### src/rtl/alu_pkg.sv
// Shared definitions for the ALU operation scheduler.
//   - op encodings presented to the ALU select lines {alu_s1, alu_s0}
//   - scheduler FSM state type
//   - pack_result(): folds the raw ALU outputs into the 8-bit response word
package alu_pkg;

    localparam logic [1:0] OP_ADD = 2'b00;
    localparam logic [1:0] OP_SUB = 2'b01;
    localparam logic [1:0] OP_CMP = 2'b10;
    localparam logic [1:0] OP_AND = 2'b11;

    typedef enum logic [1:0] {
        IDLE,
        SETTLE,
        CAPTURE,
        RESP
    } state_t;

    function automatic logic [7:0] pack_result(
        input logic [1:0] op,
        input logic       carry,
        input logic [3:0] sum,
        input logic       gt,
        input logic       eq,
        input logic       lt,
        input logic [3:0] and_v
    );
        logic [7:0] r;
        r = '0;
        case (op)
            OP_ADD,
            OP_SUB:  r = {3'b000, carry, sum};
            OP_CMP:  r = {5'b00000, gt, eq, lt};
            OP_AND:  r = {4'b0000, and_v};
            default: r = '0;
        endcase
        return r;
    endfunction

endpackage

### src/rtl/alu_op_sched_rr_arb2.sv
// rr_arb2: two-way round-robin arbiter.
//   clk, rst_n : clock, async active-low reset
//   req[1:0]   : request per requester
//   en         : arbitration allowed this cycle (grant is forced to zero otherwise)
//   gnt[1:0]   : combinational one-hot grant, or zero
// When both request, the requester that was not granted last wins. The
// pointer moves only when a grant is actually issued.
module rr_arb2 (
    input  logic       clk,
    input  logic       rst_n,
    input  logic [1:0] req,
    input  logic       en,
    output logic [1:0] gnt
);

    // Last granted requester; reset to 1 so requester 0 has priority first.
    logic last;

    always_comb begin
        gnt = '0;
        if (en) begin
            case (req)
                2'b01:   gnt = 2'b01;
                2'b10:   gnt = 2'b10;
                2'b11:   gnt = last ? 2'b01 : 2'b10;
                default: gnt = '0;
            endcase
        end
    end

    always_ff @(posedge clk or negedge rst_n) begin
        if (!rst_n) begin
            last <= 1'b1;
        end else if (|gnt) begin
            last <= gnt[1];
        end
    end

endmodule

### src/rtl/alu_op_sched.sv
// alu_op_sched: shares one 4-bit ALU between two requesters.
//   clk, rst_n            : clock, async active-low reset
//   req_valid/req_ready   : per-requester handshake (ready is one-hot or zero, IDLE only)
//   req_op*/req_a*/req_b* : per-requester op and operands
//   alu_s1/alu_s0/alu_a/b : registered ALU select and operands
//   alu_sum..alu_and      : raw ALU results
//   resp_valid/resp_ready : response handshake
//   resp_id/resp_data     : requester tag and packed result
// Flow: IDLE (grant + latch) -> SETTLE (SETTLE_CYCLES) -> CAPTURE -> RESP.
module alu_op_sched
    import alu_pkg::*;
#(
    parameter int unsigned SETTLE_CYCLES = 1
) (
    input  logic       clk,
    input  logic       rst_n,
    input  logic [1:0] req_valid,
    output logic [1:0] req_ready,
    input  logic [1:0] req_op0,
    input  logic [3:0] req_a0,
    input  logic [3:0] req_b0,
    input  logic [1:0] req_op1,
    input  logic [3:0] req_a1,
    input  logic [3:0] req_b1,
    output logic       alu_s0,
    output logic       alu_s1,
    output logic [3:0] alu_a,
    output logic [3:0] alu_b,
    input  logic [3:0] alu_sum,
    input  logic       alu_carry,
    input  logic       alu_gt,
    input  logic       alu_eq,
    input  logic       alu_lt,
    input  logic [3:0] alu_and,
    output logic       resp_valid,
    input  logic       resp_ready,
    output logic       resp_id,
    output logic [7:0] resp_data
);

    if (SETTLE_CYCLES < 1 || SETTLE_CYCLES > 7) begin : g_bad_settle
        $error("alu_op_sched: SETTLE_CYCLES must be in 1..7");
    end

    localparam logic [2:0] SETTLE_LOAD = 3'(SETTLE_CYCLES);

    state_t     state;
    state_t     state_nx;
    logic [1:0] gnt;
    logic [2:0] cnt;
    logic [1:0] op_r;
    logic [3:0] a_r;
    logic [3:0] b_r;
    logic       id_r;
    logic [7:0] data_r;

    rr_arb2 u_arb (
        .clk   (clk),
        .rst_n (rst_n),
        .req   (req_valid),
        .en    (state == IDLE),
        .gnt   (gnt)
    );

    always_ff @(posedge clk or negedge rst_n) begin
        if (!rst_n) begin
            state <= IDLE;
        end else begin
            state <= state_nx;
        end
    end

    always_comb begin
        state_nx = state;
        case (state)
            IDLE:    if (|gnt) state_nx = SETTLE;
            SETTLE:  if (cnt == 3'd1) state_nx = CAPTURE;
            CAPTURE: state_nx = RESP;
            RESP:    if (resp_ready) state_nx = IDLE;
            default: state_nx = IDLE;
        endcase
    end

    // The operand registers feed the ALU directly, so the ALU inputs only
    // change on a grant and simply hold through IDLE.
    always_ff @(posedge clk or negedge rst_n) begin
        if (!rst_n) begin
            cnt    <= '0;
            op_r   <= '0;
            a_r    <= '0;
            b_r    <= '0;
            id_r   <= 1'b0;
            data_r <= '0;
        end else begin
            case (state)
                IDLE: begin
                    if (|gnt) begin
                        op_r <= gnt[1] ? req_op1 : req_op0;
                        a_r  <= gnt[1] ? req_a1  : req_a0;
                        b_r  <= gnt[1] ? req_b1  : req_b0;
                        id_r <= gnt[1];
                        cnt  <= SETTLE_LOAD;
                    end
                end
                SETTLE: cnt <= cnt - 3'd1;
                CAPTURE: data_r <= pack_result(op_r, alu_carry, alu_sum,
                                               alu_gt, alu_eq, alu_lt, alu_and);
                default: ;
            endcase
        end
    end

    assign req_ready  = gnt;
    assign alu_s0     = op_r[0];
    assign alu_s1     = op_r[1];
    assign alu_a      = a_r;
    assign alu_b      = b_r;
    assign resp_valid = (state == RESP);
    assign resp_id    = id_r;
    assign resp_data  = data_r;

endmodule
### config.mk
export PLATFORM = asap7
export DESIGN_NAME = alu_op_sched
export DESIGN_NICKNAME = d
export VERILOG_FILES = /design/src/rtl/alu_pkg.sv /design/src/rtl/alu_op_sched_rr_arb2.sv /design/src/rtl/alu_op_sched.sv
export SDC_FILE = /design/constraint.sdc
export NUM_CORES = 1
export LEC_CHECK = 0
export BUFFER_PORTS_ARGS = -buffer_cell BUFx4_ASAP7_75t_R
export CAP_MARGIN = 20
export CORE_MARGIN = 1.2
export CORE_UTILIZATION = 49
export CORNER = TC
export CTS_CLUSTER_SIZE = 30
export DETAILED_ROUTE_END_ITERATION = 7
export PLACE_DENSITY = 0.81
export SYNTH_ARGS = -nofsm -noshare
export SYNTH_HDL_FRONTEND = slang
export SYNTH_SLANG_ARGS = --single-unit
export TNS_END_PERCENT = 100
### constraint.sdc
# times in ps, capacitances in fF
create_clock -name clk -period 270 [get_ports clk]
set_clock_uncertainty 10 [all_clocks]
set_input_delay 13.5 -clock clk [delete_from_list [all_inputs] [get_ports clk]]
set_output_delay 13.5 -clock clk [all_outputs]
set_load 3 [all_outputs]
== Yosys cells after proc, flatten, opt, wreduce, memory -nomap -nowiden ==
Cells that the tools add are included.

* Add/sub/neg operators: 1
* Eq/ne operators: 13
* Multiplexer cells: 13
* Reductions and logical operators: 8

{| class="wikitable"
|+ Operator list
! kind !! count
|-
| $pmux 8 s3 || 1
|-
| $eq 2x2->1 const B || 6
|-
| $mux 2 || 6
|-
| $mux 4 || 2
|-
| $pmux 2 s4 || 1
|-
| $eq 2x1->1 const B || 3
|-
| $pmux 2 s3 || 1
|-
| $pmux 3 s2 || 1
|-
| $logic_not 2->1 || 2
|-
| $ne 2x2->1 const B || 2
|-
| $reduce_and 2->1 || 2
|-
| $reduce_or 2->1 || 2
|-
| $eq 3x1->1 const B || 1
|-
| $mux 3 || 1
|-
| $reduce_and 3->1 || 1
|-
| $sub 3x1->3 const B || 1
|-
| $ne 2x1->1 const B || 1
|-
| $reduce_bool 2->1 || 1
|}

* Register bits after elaboration: 25
* Input port bits: 37
* Output and inout port bits: 22
* Logic and storage cells: 43

== Longest topological paths before layout ==
Gate-level depths: netlist of run 1.

* Depth in word-level cells: 6
* Mapped depth: 6
* Mapped depth without buffers: 4

== Modules after synthesis ==
From an unflattened synthesis of run 1, not the netlist that was laid out.

* Cells, all modules: 146
* Area total of the unflattened synthesis: 19.202 µm²

{| class="wikitable"
|+ By module, submodules not included
! module !! times used !! cells each !! area an instance (µm²) !! sequential area each (µm²)
|-
| alu_op_sched || 1 || 137 || 18.138 || 7.961
|-
| rr_arb2 || 1 || 9 || 1.064 || 0.379
|}

== Worst setup path before layout of run 1 ==
Ideal clock, no wire load.

* Kind: flip-flop to flip-flop
* Start point: register state[0]
* End point: register a_r[0] (netlist: alu_a[0])
* Library setup time: 19.8 ps
* Arrival time: 223.4 ps
* Required time: 240.2 ps
* Path slack: 16.8 ps
* Stages on the path, launching flop included: 7
* Buffers on the path: 2
* Period minus slack after synthesis: 253.2 ps
* Cells stage by stage: DFFASRHQNx1 -> BUFx6f -> AND2x4 -> OA211x2 -> INVx1 -> BUFx2 -> OA211x2

* Cells in the longest elaborated chain, start to end: 4
* Elaborated cells between the ends (all ways): 5
* Those cells by class: 2 x mux; 3 x reduce/logical

{| class="wikitable"
|+ Ends and longest elaborated chain
! item !! RTL line !! text
|-
| from (decl) || alu_op_sched.sv:47 || <nowiki>state_t state;</nowiki>
|-
| from (signal assigned) || alu_op_sched.sv:69 || <nowiki>state <= state_nx;</nowiki>
|-
| $logic_not 2->1 * || alu_op_sched.sv:61, alu_op_sched.sv:95 ||
|-
| $mux 2 || alu_op_sched_rr_arb2.sv:21 || <nowiki>if (en) begin</nowiki>
|-
| $reduce_or 2->1 || alu_op_sched.sv:97 || <nowiki>if (|gnt) begin</nowiki>
|-
| $reduce_and 2->1 (no line) || n/a ||
|-
| to (signal assigned) || alu_op_sched.sv:99 || <nowiki>a_r <= gnt[1] ? req_a1 : req_a0;</nowiki>
|-
| to (decl) || alu_op_sched.sv:52 || <nowiki>logic [3:0] a_r;</nowiki>
|}

Mark *: on every way between the ends. The rest lies on a longest branch, timed or not.
A chain may end at the register's enable or synchronous reset.

== Worst setup path after layout of run 1 ==
* Start point: register state[0]
* End point: output port req_ready[1]

* Cells in the longest elaborated chain, start to end: 2

{| class="wikitable"
|+ Ends and longest elaborated chain
! item !! RTL line !! text
|-
| $logic_not 2->1 || alu_op_sched.sv:61 || <nowiki>.en (state == IDLE),</nowiki>
|-
| $mux 2 || alu_op_sched_rr_arb2.sv:21 ||
|-
| to (decl) || alu_op_sched.sv:18 || <nowiki>output logic [1:0] req_ready,</nowiki>
|}

Every way passes these cells.

==> summary.md, run 1 <==
| Metric | Value |
|---|---|
| Clock Latency Late Sink | 47 ps |
| Fill cell count | 193 |
| DIE AREA | around 73 um^2 |
| Critical R2R Capture | op_r[0]$_DFFE_PN0P_ |
| Hold slack | just over 0.4 ps |
| CP Cell Sequence | AND2x4 -> OA211x2 -> BUFx4 |
| H-Tree Depth | 1 |
| Post-Place Cells | 255 |
| CTS clk-pin slew, worst paths | 35 ps |
| Detailed Route WL | 408 um |
| Crit-path max FO | 7 |
| DRC viols | 0 |
| Post-synthesis cell count | 140 |
| Total number of vias | 1561 |
| Commonest cells after routing, fill and taps aside | 55 x BUFx4, 22 x INVx1, 22 x DFFASRHQNx1, 22 x TIEHIx1, 14 x OR3x1 |
| Final nets | ~260 |
| Yosys reg bits | 22 |
| Crit path capture type | primary output |
| Clk root buf | BUFx2 |
| Largest net degree at the start of global routing | 23 |
| Placement Setup Slack | -2.53 ps |
| Hold Crit Class | in -> async |
| RSZ-0062 raised after global routing | no |
| ANT cells | 0 |
| Post-Syn Area | 18.6 um^2 |
| Port bufs | between 50 and 60 |
| Peak supply drop | 0.00719 V |
| Synth area leader | DFFASRHQNx1 |
| CORE AREA | 36.2 um^2 |
| DR pass1 iterations | 2 |
| GRT overflow | 0 |
| Placed inst area | 25.8 um^2 |
| Required @ worst endpoint | 247 ps |
| Yosys cell types | 25 |
| Share of layout cells above drive strength 1 | 0.455 |
| Footprint of the multi-input gates | 8.15 um^2 |
| Post-route cell area | around 27 um^2 |
| Crit share post-route | 0.940 |
| Die height | 8.56 um |
| Final HPWL DP | between 300 and 400 um |
| Avg Cell Area, Syn | 0.133 um^2 |
| Slew Limit Fails | 0 |
| Sequential fraction of the synthesis area | 0.448 |
| Die width | 8.56 um |
| Max incr delay on CP | 70 ps |
| # clock sinks | 22 |
| Cell depth of the worst flop-to-flop path | 5 |
| Maximum clock rate | between 3 and 4 GHz |
| Cts bufs inserted | 3 |
| Setup violators final | 0 |
| Initial Utilization | 0.513 |
| Row Count | 22 |
| P per Cell Area | 22600 mW/mm^2 |
| CP Class | reg -> out |
| Number of placed I/O pins | 59 |
| First DRT Iteration DRCs | 8 |
| Fin crit period | 254 ps |
| R2r startpoint | state[0]$_DFFE_PN0P_ |
| First-pass GRT wire length | 672 um |
| Final worst-path setup slack | 16.3 ps |
| Maximum Capacitance Violations | 0 |
| R2R setup slack | between 15 and 20 ps |
| Vias in the first global route | 1480 |
| Reg area | 8.34 um^2 |
| Clock Path Buffers | 2 |
| Post-synth top area share | 0.448 |
| Slowest cell on crit path | DFFASRHQNx1 |
| CTS tree | done |
| Area Overhead vs Synth | 44.2% |
| Max_slew headroom | 0.706 |
| Critical path arrival | approximately 230 ps |
| GP Congestion | 0.498 |
| DR vias/cell | 5.82 |
| Final cell count without fillers | 268 |
| Gr usage total | 0.0692 |
| Synth area leaders | DFFASRHQNx1 45%, OA211x2 6.9%, OR3x1 6.6%, NAND2x1 5.6%, INVx1 5.4% |
| Detail Route Antenna Nets | 0 |
| Outcome | completed |
| Ys Warns | 1 |
| Final Hold Viols | 0 |
| Type of origin of the critical path | flip-flop |
| Least-Margin Pin Slew | 94.1 ps |
| Post-DR wirelength/cell | 1.52 um |
| Leakage power | a little over 20 nW |
| Commonest non-fill, non-tap cell in the layout | BUFx4 |
worst max-delay path: cells and delay by family, from the launching register on:
family	cells	cell delay (ps)
DFF	1	70
AOI/OAI and AO/OA	1	47
buffers and inverters	1	35
and+or+nand+nor	1	30
through the flow:
step / total power, W / setup TNS (ps) / utilization
3_3_place_gp: 0.000559 / 0 / 0.713
4_1_cts: 0.000605 / 0 / 0.733
6_report: 0.000606 / 0 / 0.740
3_5_place_dp: 0.000566 / -16.2 / 0.713
5_1_grt: 0.000630 / 0 / 0.740
2_1_floorplan: 0.000471 / 0 / -
state kept, by name, summed over array words and instances (netlist names):
name / cells
alu_a: 4
alu_b: 4
cnt: 3
op_r: 2
resp_data: 5
resp_id: 1
state: 2
u_arb.last: 1
how the worst max path moves through the flow:
stage	startpoint	endpoint	slack, ps	cells after the start
after global placement	state[0]$_DFFE_PN0P_	alu_b[2]$_DFFE_PN0P_	4	4
after floorplan	state[0]$_DFFE_PN0P_	alu_a[0]$_DFFE_PN0P_	17	6
final	state[0]$_DFFE_PN0P_	req_ready[1]	16	3
after CTS	state[0]$_DFFE_PN0P_	req_ready[1]	4	3
after detailed placement	state[0]$_DFFE_PN0P_	alu_a[0]$_DFFE_PN0P_	-3	4
after global routing	state[0]$_DFFE_PN0P_	req_ready[1]	8	3
timing repair:
action,CTS,global route
endpoints found under the hold margin,26,1
setup buffers,0,2
hold buffers,7,1
gates resized for setup,1,0
setup endpoints to repair,10,1
pin swaps,0,1
cell usage after synthesis, drive strengths merged:
library cell  number
OA21               6
AO221              1
OR3               14
AO22               3
NAND2             12
AOI22              1
BUF               11
AND3               6
AO21               5
TIEHI              1
AND2               2
INV               23
TIELO              1
OAI22              1
DFFASRHQN         22
OA211             11
AOI21              2
OAI21              4
AND4               2
NOR2               2
OR2               10
cell type report:
class,count,area share
Timing Repair Buffer,69,0.251
Multi-Input combinational cell,82,0.304
Inverter,23,0.0380
Clock buffer,3,0.00815
Tap cell,44,0.0478
Sequential cell,22,0.311
Tie cell,25,0.0408
cells by family (layout without fill, tap and decap cells):
family                 count (synthesis)  count (layout)  synth area share
buffers and inverters                 34              95             0.109
AOI/OAI and AO/OA                     34              34             0.208
DFF                                   22              22             0.448
and+or+nand+nor                       48              48             0.230
other                                  2              25           0.00470
power by group:
part           switching (W)  leakage, nW   total, W  internal [W]
Clock              0.0000269        0.205  0.0000385     0.0000117
Sequential         0.0000426         4.05   0.000211      0.000169
Combinational       0.000165         16.0   0.000356      0.000191
Total               0.000234         20.3   0.000606      0.000372
layer usage:
layer | vias up | global-route usage | routed length, um
M7 | - | 0 | 0
M6 | 0 | 0 | 0
M5 | 0 | 0.0346 | 33
M4 | 47 | 0.0272 | 38
M3 | 121 | 0.140 | 201
M2 | 790 | 0.137 | 134
M1 | 603 | - | -
Note: power is estimated with default switching activity, not from simulation.
==> run 2: changes to the inputs <==
--- a/config.mk
+++ b/config.mk
@@ -13,5 +13,6 @@
 export CTS_CLUSTER_SIZE = 30
 export DETAILED_ROUTE_END_ITERATION = 7
-export PLACE_DENSITY = 0.81
+export PLACE_DENSITY_LB_ADDON = 0.25
+export SKIP_LAST_GASP = 1
 export SYNTH_ARGS = -nofsm -noshare
 export SYNTH_HDL_FRONTEND = slang
--- a/constraint.sdc
+++ b/constraint.sdc
@@ -4,3 +4,3 @@
 set_input_delay 13.5 -clock clk [delete_from_list [all_inputs] [get_ports clk]]
 set_output_delay 13.5 -clock clk [all_outputs]
-set_load 3 [all_outputs]
+set_load 10 [all_outputs]
==> summary.md, run 2 (same netlist as run 1, synthesis figures left out) <==
| Metric | Value |
|---|---|
| Slew Limit Fails | 0 |
| Number of placed I/O pins | 59 |
| DR vias/cell | around 5.9 |
| Max incr delay on CP | 71 ps |
| Cts bufs inserted | 3 |
| Worst path depth | 3 |
| Routed wl M4 | approximately 43 um |
| RSZ-0062 raised after global routing | no |
| Top cell family by delay on the critical path | flip-flops |
| Vias in the first global route | 1593 |
| P per Cell Area | 26600 mW/mm^2 |
| Leakage power | between 20 and 25 nW |
| CP Class | reg -> out |
| Max_slew headroom | 0.684 |
| CORE AREA | 36.2 um^2 |
| Type of origin of the critical path | flip-flop |
| Final nets | 266 |
| Initial Utilization | 0.513 |
| Clock Path Buffers | 2 |
| Total number of vias | 1613 |
| Crit-path max FO | 9 |
| M3 Wirelength | 205 um |
| Setup violators final | 0 |
| GP Congestion | 0.500 |
| First DRT Iteration DRCs | 30 |
| Final HPWL DP | between 300 and 400 um |
| Final cell count without fillers | about 270 |
| R2R setup slack | 12 ps |
| Worst hold stages | 4 |
| Setup TNS | 0 ps |
| Clock Latency Late Sink | approximately 48 ps |
| Post-DR wirelength/cell | 1.54 um |
| Gr usage total | 0.0703 |
| Required @ worst endpoint | ~250 ps |
| Critical path arrival | between 200 and 250 ps |
| Final Hold Viols | 0 |
| Cell depth of the worst flop-to-flop path | 5 |
| Peak supply drop | 0.00781 V |
| Die height | 8.56 um |
| WL M2 | 127 um |
| Detail Route Antenna Nets | 0 |
| Port bufs | 55 |
| Final core area utilization | 0.750 |
| CTS clk-pin slew, worst paths | 40 ps |
| H-Tree Depth | 1 |
| First-pass GRT wire length | just under 700 um |
| Highest metal used | M5 |
| Row Count | 22 |
| # clock sinks | 22 |
| Maximum clock rate | roughly 3.9 GHz |
| Least-Margin Pin Slew | 101 ps |
| GRT overflow | 0 |
| Commonest cells after routing, fill and taps aside | 54 x BUFx4, 22 x INVx1, 22 x DFFASRHQNx1, 22 x TIEHIx1 |
| Largest net degree at the start of global routing | 23 |
| Outcome | completed |
| Maximum Capacitance Violations | 0 |
| Area Overhead vs Synth | 46.2% |
| Fin crit period | ~260 ps |
| DR pass1 iterations | 2 |
| CTS tree | done |
| Crit path capture type | primary output |
| ANT cells | 0 |
| Post-Place Cells | 255 |
| Clk root buf | BUFx2 |
| CP Buf/Inv Count | 1 |
| DRC viols | 0 |
| Crit share post-route | 0.961 |
| Hold Crit Class | in -> reg |
| Commonest non-fill, non-tap cell in the layout | BUFx4 |
| Detailed Route WL | 418 um |
| Number of flip-flops under the largest register name | 5 |
| Die width | about 8.6 um |
| Power consumption | 0.000723 W |
| DIE AREA | 73.3 um^2 |
| CP Cell Sequence | AND2x4 -> OA211x2 -> BUFx4f |
| Slowest cell on crit path | DFFASRHQNx1 |
| Hold slack | approximately 5.2 ps |
| Share of layout cells above drive strength 1 | 0.465 |
## run 2: changes by cell type in the layout (fill, tap and decap cells not counted), sizes merged
cell / change
INV: +1
BUF: +3
## run 2: per-layer routing
metal  up-vias  track usage
M2         820        0.133
M1         610            -
M7           -            0
M5           0       0.0442
M6           0            0
M3         136        0.143
M4          47       0.0245
## run 2: stage by stage
stage	setup slack, ps	cell area (um^2)
2_1_floorplan	11.9	19.6
3_3_place_gp	4.45	25.9
3_5_place_dp	-3.48	25.9
4_1_cts	1.54	27.0
5_1_grt	2.46	27.2
6_report	10.7	27.2
## run 2: repair_timing
item / in CTS / in global routing
setup endpoints to repair: 11 / 1
gates cloned: 0 / 0
pin swaps: 0 / 1
resized for setup: 2 / 0
setup buffers: 0 / 2
hold buffers: 11 / 0
hold endpoints to repair: 28 / 0
## run 2: cell type report
type	count	area (um^2)
tie	25	1.09
inverter	23	1.02
multi-input combinational	82	8.15
timing repair buffer	72	7.01
clock buffer	3	0.219
clock inverter	1	0.0729
sequential	22	8.34
tap	44	1.28
fill	195	9.05
## run 2: worst min-delay path, delay by kind of cell
family | cells | cell delay [ps]
AND/OR/NAND/NOR | 1 | 15
AO/OA/AOI/OAI | 1 | 17
buffers and inverters | 2 | 39
## run 2: final timing paths
path / from / endpoint
setup / recovery: state[0]$_DFFE_PN0P_ / req_ready[1]
hold / removal: alu_carry / resp_data[4]$_DFFE_PN0P_
setup reg to reg: state[0]$_DFFE_PN0P_ / alu_b[2]$_DFFE_PN0P_
hold reg to reg: resp_id$_DFFE_PN0P_ / resp_id$_DFFE_PN0P_
max in group asynchronous: rst_n / u_arb.last$_DFFE_PN1P_
min in group asynchronous: rst_n / resp_data[2]$_DFFE_PN0P_
## run 2: report_power, final
part / internal [W] / switching [W] / leakage [nW]
combinational: 0.000197 / 0.000271 / 16.4
sequential: 0.000169 / 0.0000423 / 4.05
clock: 0.0000131 / 0.0000304 / 0.281
==> run 3: changes to the inputs <==
Settings changed: CELL_PAD_IN_SITES_DETAIL_PLACEMENT from default to 1, CELL_PAD_IN_SITES_GLOBAL_PLACEMENT from default to 1, CORE_UTILIZATION 49 to 37.
==> summary.md, run 3 (same netlist as run 1, synthesis figures left out) <==
| Metric | Value |
|---|---|
| Maximum Capacitance Violations | 0 |
| Clock power frac | 0.061 |
| Slowest cell on crit path | DFFASRHQNx1 |
| Footprint of the multi-input gates | 8.15 um^2 |
| Largest net degree at the start of global routing | 23 |
| Final HPWL DP | roughly 370 um |
| Top cell family by delay on the critical path | compound AO/OA/AOI/OAI gates |
| CP Cell Sequence | AND2x4 -> OA211x2 -> BUFx3 -> OR3x1 -> OA211x2 |
| First DRT Iteration DRCs | 39 |
| Critical R2R Capture | alu_a[1]$_DFFE_PN0P_ |
| Commonest cells after routing, fill and taps aside | 54 x BUFx4, 22 x INVx1, 22 x DFFASRHQNx1, 22 x TIEHIx1, 14 x OR3x1 |
| R2r startpoint | state[0]$_DFFE_PN0P_ |
| Fill cell count | 363 |
| # clock sinks | 22 |
| CP most frequent cell | OA211x2 |
| Clock Latency Late Sink | 49 ps |
| Die width | 9.49 um |
| Sw Ratio | 0.479 |
| CTS clk-pin slew, worst paths | slightly above 40 ps |
| Final Hold Viols | 0 |
| CTS tree | done |
| Vias in the first global route | around 1700 |
| Fin crit period | approximately 260 ps |
| Worst hold start | alu_carry |
| Combinational power share | 0.646 |
| M3 Wirelength | 222 um |
| Clk root buf | BUFx2 |
| DRC viols | 0 |
| Crit share post-route | 0.955 |
| Row Count | 25 |
| Setup violators final | 0 |
| Outcome | completed |
| Detail Route Antenna Nets | 0 |
| Internal | ~0.00037 W |
| DR vias/cell | 5.69 |
| Switching pwr | 0.000344 W |
| Hold Crit Class | in -> reg |
| Worst hold stages | 4 |
| Part of the power in registers | 0.293 |
| First-pass GRT wire length | 742 um |
| Slew Limit Fails | 0 |
| GP Congestion | 0.506 |
| Detailed Route WL | 455 um |
| Number of flip-flops under the largest register name | 5 |
| Worst path depth | 5 |
| Final worst-path setup slack | roughly 12 ps |
| R2R setup slack | 12 ps |
| Leakage power | 20.3 nW |
| Reg area | 8.34 um^2 |
| Final core area utilization | 0.571 |
| Critical path arrival | 293 ps |
| Share of layout cells above drive strength 1 | 0.458 |
| Peak supply drop | 0.00395 V |
| Crit-path max FO | 7 |
| Max incr delay on CP | 71 ps |
| Post-DR wirelength/cell | 1.65 um |
| Final nets | roughly 260 |
| Least-Margin Pin Slew | between 100 and 150 ps |
| Placement Setup Slack | -1.11 ps |
| Die height | between 9 and 10 um |
| Number of placed I/O pins | 59 |
| CP Class | reg -> reg |
| Required @ worst endpoint | around 300 ps |
| Cell depth of the worst flop-to-flop path | 5 |
| CORE AREA | 47.4 um^2 |
| Initial Utilization | 0.393 |
| GRT overflow | 0 |
| H-Tree Depth | 1 |
| Hold Path End | resp_data[4]$_DFFE_PN0P_ |
| RSZ-0062 raised after global routing | no |
| Hold slack | approximately 5.3 ps |
| Clock Path Buffers | 2 |
| Max_slew headroom | 0.681 |
| DIE AREA | 90.1 um^2 |
| WL M2 | around 160 um |
| DR pass1 iterations | 3 |
| ANT cells | 0 |
| P per Cell Area | 26500 mW/mm^2 |
| Maximum clock rate | ~3.9 GHz |
| Cts bufs inserted | 3 |
| Port bufs | 55 |
| Type of origin of the critical path | flip-flop |
| Area Overhead vs Synth | 45.5% |
| Commonest non-fill, non-tap cell in the layout | BUFx4 |
| Gr usage total | 0.0650 |
| Total number of vias | 1566 |
| CP Buf/Inv Count | 1 |
| Routed wl M4 | about 35 um |
| Crit path capture type | flip-flop |
run 3: changes by cell type in the layout (fill, tap and decap cells not counted), sizes merged:
cell  previous run  this run
BUF             75        72
run 3: layout make-up:
cell class,instances,area share
flip-flops and latches,22,0.308
multi-input cells,82,0.301
repair buffers,69,0.248
well taps,50,0.0539
tie cells,25,0.0404
inverters,23,0.0377
clock buffers,3,0.00808
clock inverters,1,0.00269
run 3: worst max-delay path by stage:
stage	startpoint	to	slack, ps
6_report	state[0]$_DFFE_PN0P_	alu_a[1]$_DFFE_PN0P_	12
5_1_grt	state[0]$_DFFE_PN0P_	req_ready[1]	5
2_1_floorplan	state[0]$_DFFE_PN0P_	alu_a[0]$_DFFE_PN0P_	12
4_1_cts	state[0]$_DFFE_PN0P_	req_ready[1]	0.7
3_3_place_gp	state[0]$_DFFE_PN0P_	alu_b[1]$_DFFE_PN0P_	3
3_5_place_dp	state[0]$_DFFE_PN0P_	alu_b[0]$_DFFE_PN0P_	-1
run 3: stage by stage:
stage               setup TNS, ps  instances  total power [W]  instance area [um^2]
finish                          0        275         0.000718                  27.1
global route                    0        275         0.000746                  27.1
CTS                             0        274         0.000723                  27.0
detailed placement          -6.21        261         0.000677                  26.0
global placement                0        261         0.000669                  26.0
floorplan                       0        163         0.000576                  19.6
run 3: tightest hold or removal path, cell delays in order:
cell and delay (ps):
BUFx2 15, BUFx4 24, AND3x1 15, AO21x1 18
run 3: power by group through the flow:
stage / sequential [W] / combinational [W] / clock (W)
finish: 0.000210 / 0.000464 / 0.0000438
global route: 0.000214 / 0.000484 / 0.0000487
CTS: 0.000211 / 0.000467 / 0.0000453
detailed placement: 0.000215 / 0.000462 / 0
global placement: 0.000213 / 0.000456 / 0
floorplan: 0.000208 / 0.000369 / 0
run 3: layer usage:
| metal | share of wire | global-route usage |
|---|---|---|
| M7 | 0 | 0 |
| M6 | 0 | 0 |
| M5 | 0.090 | 0.0366 |
| M4 | 0.077 | 0.0210 |
| M3 | 0.49 | 0.133 |
| M2 | 0.34 | 0.126 |
run 3: repair_timing:
action                                  in CTS  in global routing
endpoints found under the setup margin      11                  1
setup buffers                                0                  1
gates resized for setup                      2                  0
endpoints found under the hold margin       28                  0
hold buffers                                 9                  0
pin swaps                                    0                  1
